### config.mk
export PLATFORM = ihp-sg13g2
export DESIGN_NAME = apb3_decoder_wd
export DESIGN_NICKNAME = d
export VERILOG_FILES = /design/src/rtl/apb3_decoder_wd.sv
export SDC_FILE = /design/constraint.sdc
export NUM_CORES = 1
export LEC_CHECK = 0
export BUFFER_PORTS_ARGS = -buffer_cell sg13g2_buf_2
export CAP_MARGIN = 20
export CORE_AREA = 30 30 129 132
export CTS_CLUSTER_SIZE = 6
export DETAILED_ROUTE_END_ITERATION = 16
export DIE_AREA = 0 0 159 162
export PLACE_DENSITY = 0.87
export SETUP_SLACK_MARGIN = 0.02
export SYNTH_ARGS = -nofsm -noshare
export SYNTH_HDL_FRONTEND = slang
export SYNTH_SLANG_ARGS = --single-unit
### constraint.sdc
create_clock -name clk -period 3.3 [get_ports clk]
set_clock_uncertainty 0.1 [all_clocks]
set_input_delay 0.66 -clock clk [delete_from_list [all_inputs] [get_ports clk]]
set_output_delay 0.66 -clock clk [all_outputs]
set_load 0.05 [all_outputs]
### src/rtl/apb3_decoder_wd.sv
// apb3_decoder_wd: fans one APB3 master out to equal-size slave regions. Unmapped
// addresses get a decode error, and a watchdog aborts stalled transfers with PSLVERR.
module apb3_decoder_wd #(
   parameter int unsigned APB_ADDR_WIDTH_P   = 32,
   parameter int unsigned APB_DATA_WIDTH_P   = 32,
   parameter int unsigned APB_NR_OF_SLAVES_P = 4,
   parameter int unsigned APB_SLAVE_SPAN_P   = 12,
   parameter logic [63:0] APB_BASE_ADDR_P    = 64'h0,
   parameter int unsigned APB_TIMEOUT_P      = 16
) (
   input  logic                                         clk,
   input  logic                                         rst_n,
   input  logic [APB_ADDR_WIDTH_P-1:0]                  apb_paddr_i,
   input  logic                                         apb_psel_i,
   input  logic                                         apb_penable_i,
   input  logic                                         apb_pwrite_i,
   input  logic [APB_DATA_WIDTH_P-1:0]                  apb_pwdata_i,
   output logic [APB_DATA_WIDTH_P-1:0]                  apb_prdata_o,
   output logic                                         apb_pready_o,
   output logic                                         apb_pslverr_o,
   output logic [APB_ADDR_WIDTH_P-1:0]                  slv_paddr_o,
   output logic                                         slv_pwrite_o,
   output logic [APB_DATA_WIDTH_P-1:0]                  slv_pwdata_o,
   output logic                                         slv_penable_o,
   output logic [APB_NR_OF_SLAVES_P-1:0]                slv_psel_o,
   input  logic [APB_NR_OF_SLAVES_P*APB_DATA_WIDTH_P-1:0] slv_prdata_i,
   input  logic [APB_NR_OF_SLAVES_P-1:0]                slv_pready_i,
   input  logic [APB_NR_OF_SLAVES_P-1:0]                slv_pslverr_i,
   output logic                                         decerr_o,
   output logic                                         timeout_o
);

   localparam int unsigned AW    = APB_ADDR_WIDTH_P;
   localparam int unsigned DW    = APB_DATA_WIDTH_P;
   localparam int unsigned NS    = APB_NR_OF_SLAVES_P;
   localparam int unsigned IDX_W = (NS > 1) ? $clog2(NS) : 1;
   localparam int unsigned CNT_W = (APB_TIMEOUT_P > 0) ? $clog2(APB_TIMEOUT_P + 1) : 1;

   localparam logic [AW-1:0]    BASE      = APB_BASE_ADDR_P[AW-1:0];
   localparam logic [CNT_W-1:0] CNT_MAX   = '1;
   localparam logic [CNT_W-1:0] CNT_LIMIT = CNT_W'(APB_TIMEOUT_P);

   typedef enum logic [1:0] {
      IDLE,
      ACCESS,
      ABORT
   } state_t;

   state_t             state_q, state_d;
   logic [IDX_W-1:0]   idx_q, idx_d;
   logic               mapped_q, mapped_d;
   logic [CNT_W-1:0]   cnt_q, cnt_d;

   logic [AW-1:0]      addr_off;
   logic [AW-1:0]      idx_full;
   logic               addr_mapped;
   logic [NS-1:0]      dec_onehot;
   logic [NS-1:0]      sel_onehot;
   logic [DW-1:0]      sel_prdata;
   logic               sel_pready;
   logic               sel_pslverr;
   logic [CNT_W-1:0]   cnt_inc;

   assign slv_paddr_o  = apb_paddr_i;
   assign slv_pwrite_o = apb_pwrite_i;
   assign slv_pwdata_o = apb_pwdata_i;

   assign addr_off    = apb_paddr_i - BASE;
   assign idx_full    = addr_off >> APB_SLAVE_SPAN_P;
   assign addr_mapped = (apb_paddr_i >= BASE) && (idx_full < AW'(NS));
   assign cnt_inc     = (cnt_q == CNT_MAX) ? cnt_q : cnt_q + 1'b1;

   // Live decode for the setup phase, and the mux of the slave latched for the access phase
   always_comb begin
      dec_onehot  = '0;
      sel_onehot  = '0;
      sel_prdata  = '0;
      sel_pready  = 1'b0;
      sel_pslverr = 1'b0;
      for (int k = 0; k < int'(NS); k++) begin
         dec_onehot[k] = addr_mapped && (idx_full == AW'(k));
         if (idx_q == IDX_W'(k)) begin
            sel_onehot[k] = 1'b1;
            sel_prdata    = slv_prdata_i[k*DW +: DW];
            sel_pready    = slv_pready_i[k];
            sel_pslverr   = slv_pslverr_i[k];
         end
      end
   end

   always_comb begin
      state_d       = state_q;
      idx_d         = idx_q;
      mapped_d      = mapped_q;
      cnt_d         = cnt_q;
      slv_psel_o    = '0;
      slv_penable_o = 1'b0;
      apb_prdata_o  = '0;
      apb_pready_o  = 1'b0;
      apb_pslverr_o = 1'b0;
      decerr_o      = 1'b0;
      timeout_o     = 1'b0;

      case (state_q)
         IDLE: begin
            slv_psel_o = apb_psel_i ? dec_onehot : '0;
            if (apb_psel_i && !apb_penable_i) begin
               idx_d    = idx_full[IDX_W-1:0];
               mapped_d = addr_mapped;
               cnt_d    = '0;
               state_d  = ACCESS;
            end
         end
         ACCESS: begin
            if (!apb_psel_i) begin
               state_d = IDLE;
               cnt_d   = '0;
            end else if (mapped_q) begin
               slv_psel_o    = sel_onehot;
               slv_penable_o = apb_penable_i;
               apb_prdata_o  = sel_prdata;
               apb_pready_o  = sel_pready;
               apb_pslverr_o = sel_pslverr;
               if (sel_pready) begin
                  state_d = IDLE;
                  cnt_d   = '0;
               end else begin
                  cnt_d = cnt_inc;
                  // The counter saturates, so a disabled watchdog just holds it at its maximum
                  if ((APB_TIMEOUT_P != 0) && (cnt_inc >= CNT_LIMIT)) begin
                     state_d = ABORT;
                  end
               end
            end else begin
               apb_pready_o  = 1'b1;
               apb_pslverr_o = 1'b1;
               decerr_o      = 1'b1;
               state_d       = IDLE;
            end
         end
         ABORT: begin
            if (apb_psel_i) begin
               apb_pready_o  = 1'b1;
               apb_pslverr_o = 1'b1;
               timeout_o     = 1'b1;
            end
            state_d = IDLE;
            cnt_d   = '0;
         end
         default: begin
            state_d = IDLE;
         end
      endcase

      // Outputs go quiet as soon as reset asserts, even while the master still holds PSEL
      if (!rst_n) begin
         slv_psel_o    = '0;
         slv_penable_o = 1'b0;
         apb_prdata_o  = '0;
         apb_pready_o  = 1'b0;
         apb_pslverr_o = 1'b0;
         decerr_o      = 1'b0;
         timeout_o     = 1'b0;
      end
   end

   always_ff @(posedge clk or negedge rst_n) begin
      if (!rst_n) begin
         state_q  <= IDLE;
         idx_q    <= '0;
         mapped_q <= 1'b0;
         cnt_q    <= '0;
      end else begin
         state_q  <= state_d;
         idx_q    <= idx_d;
         mapped_q <= mapped_d;
         cnt_q    <= cnt_d;
      end
   end

endmodule

==> impl_metrics.yaml <==
grt:
  grt_max_degree: 9
  grt_pass1_vias: 2480
  antenna_found_initial: 0
  grt_overflow: 0
  track_usage: 0.0795
  grt_pass1_wl_mm: 21.7
cts:
  cts_resized: 0
  cts_num_sinks: 10
  cts_made_buffers: 3
  cts_tree: "built"
  cts_root_buffer: "buf_4"
  clk_pin_slew_worst_paths_ns: 0.04
  cts_htree_levels: 1
  post-cts-setup-buffers: 0
  cts_buffer_depth: 2
  clk_latency_ns: 0.16
  postCtsHoldBufs: 0
route:
  drc: 0
  vias: 2351
  drtAntennaViolNets: 0
  via_per_inst: 5.92
  wl_per_cell_um: 41.0
  drt_iter0_drc: 128
  wl_mm: 16.3
  drt_first_pass_iters: 4
layout:
  syn_to_final_growth_pct: 43.2
  diodes: 0
  mostFrequentLayoutCells: "buf_2 (220), and2_1 (35), mux4_1 (34)"
  nNetsFinal: 604
  fin_area_um2: 5010
  drive_gt1_frac: 0.567
  fill_cells: 577
  layout_commonest_cell: "buf_2"
  fin_util: 0.518
critical_path:
  reg2reg_depth: 5
  cp.required_ns: 2.54
  r2r_end: "cnt_q[1]"
  crit_slowest_cell: "nor3_1"
  critPathLaunchType: "input port"
  ff2ff_setup_slack_ns: 1.85
  r2r-start: "idx_q[1]"
  critical_path_class: "in2out"
  crit_arrival_ns: 1.88
  crit_family: "buffers and inverters"
  cp_max_fo: 8
  slowest_delay_ns: 0.29
  endpoint_kind: "output pin"
  crit_buf_inv: 4
  crit_chain: "buf_2 > nand3b_1 > nor3_1 > buf_1 > buf_1 > and2_1 > buf_2"
yosys:
  synth_top_area_cell: "mux4_1"
  ys_types: 27
  synth.area.top_cells: "mux4_1 (37%), buf_1 (14%), dfrbpq_1 (14%)"
  ys_seq_area_frac: 0.140
  synth_nets: 438
  synth-seq-cells: 10
  synth_area_per_cell_um2: 15.0
  synth.cell_area_um2: 3500
  ys_warn_count: 1
  netlist_instances: 233
  synth_top_area_share: 0.371
pwr:
  power_density_nw_per_um2: 113
  power.share.clock: 0.103
  p_sw_w: 0.000155
  combPwrFrac: 0.589
  p_leak_nw: 326
  switching_share: 0.275
  ir_drop_v: 0.000525
  pwr-share-seq: 0.308
  internal-power_w: 0.000409
floorplan:
  die_area_um2: 25800
  start_util: 0.362
  fp.dieW_um: 159
  placementRows: 26
  core-area_um2: 9670
  die_y_um: 162
  n_tap_cell: 0
  pin_count: 311
timing:
  finalCriticalPeriod_ns: 2.64
  max_slew_margin: 0.841
  finalCritPeriodShare: 0.800
  drv_slew: 0
  hold_viol: 0
  rsz0062_at_grt: "no"
  tns_ns: 0
  fmax_mhz: 379
  max_slew.worst_pin.slew_ns: 0.398
  drv_fanout: 0
  hold_slack_ns: 0.200
  setup_violations: 0
placement:
  place_area_um2: 4960
  dp_hpwl_mm: 15.2
  place.gp.congestion: 0.642
  port_buffers: 220
flow_run:
  max_cap_viol_count: 0
min_path:
  hold_depth: 2
  hp-start: "cnt_q[3]"
  min_path_type: "reg2reg"
  min_to: "cnt_q[3]"
run_status:
  status: "finished clean"
[flip-flops by register name, indices dropped and copies added (netlist names)]
register	cells
idx_q	2
mapped_q	1
cnt_q	5
state_q	2
[final cells by class]
type	count	area [um^2]	share of cell area
clock buffer	3	43.5	0.00870
inverter	8	43.5	0.00870
multi-input combinational	137	2300	0.459
sequential	10	490	0.0978
timing repair buffer	239	2130	0.426
[power groups by stage]
stage	registers [W]	clock network, W	logic, W
6_report	0.000174	0.0000583	0.000333
3_3_place_gp	0.000176	0	0.000325
5_1_grt	0.000175	0.0000645	0.000347
3_5_place_dp	0.000176	0	0.000332
4_1_cts	0.000174	0.0000604	0.000333
2_1_floorplan	0.000173	0	0.000298
[per-stage QoR]
step           power (W)  worst slack (ns)  cells
6_report        0.000565             0.660    397
5_1_grt         0.000586             0.513    397
4_1_cts         0.000568             0.630    397
3_5_place_dp    0.000509             0.638    394
3_3_place_gp    0.000501             0.699    394
2_1_floorplan   0.000471             0.919    233
[cell usage after synthesis]
master,n
or3_1,2
buf_4,2
nor3_1,2
nor3_2,2
nor4_1,4
a221oi_1,2
or4_1,2
nand2_1,7
inv_1,8
nand3b_1,5
a22oi_1,1
buf_2,2
mux2_1,2
and2_1,35
dfrbpq_1,10
mux4_1,34
buf_8,5
a21oi_1,5
nand2b_1,2
nor2b_1,2
buf_1,69
nor2_1,9
nand4_1,1
o21ai_1,16
and4_1,1
or2_1,1
nand3_1,2
[cells by family (layout without fill, tap and decap cells)]
kind of cell	Yosys count	count (layout)	share of synthesized area
simple gates	77	77	0.210
flops	10	10	0.140
mux	36	36	0.381
compound gates	24	24	0.0659
buf+inv	86	250	0.203
[metal layers]
layer	vias up	wire, um	global-route usage
Metal5	-	0	0
Metal2	1147	8670	0.195
Metal1	1148	-	-
Metal4	0	199	0.00157
Metal3	56	7420	0.129
[worst max-delay path by stage]
stage               slack, ns  cells after the start            start          endpoint
finish                   0.66                      7       apb_psel_i  apb_prdata_o[13]
floorplan                0.92                      4  apb_paddr_i[28]     slv_psel_o[2]
detailed placement       0.64                      7       apb_psel_i  apb_prdata_o[29]
global route             0.51                      7       apb_psel_i  apb_prdata_o[29]
global placement         0.70                      7       apb_psel_i  apb_prdata_o[21]
CTS                      0.63                      7       apb_psel_i  apb_prdata_o[29]
[tightest hold or removal path, cell delays in order, from the launching register on]
cell	delay, ns
dfrbpq_1	0.18
inv_1	0.03
a22oi_1	0.05
No activity file was read; power rests on OpenSTA's default activity.
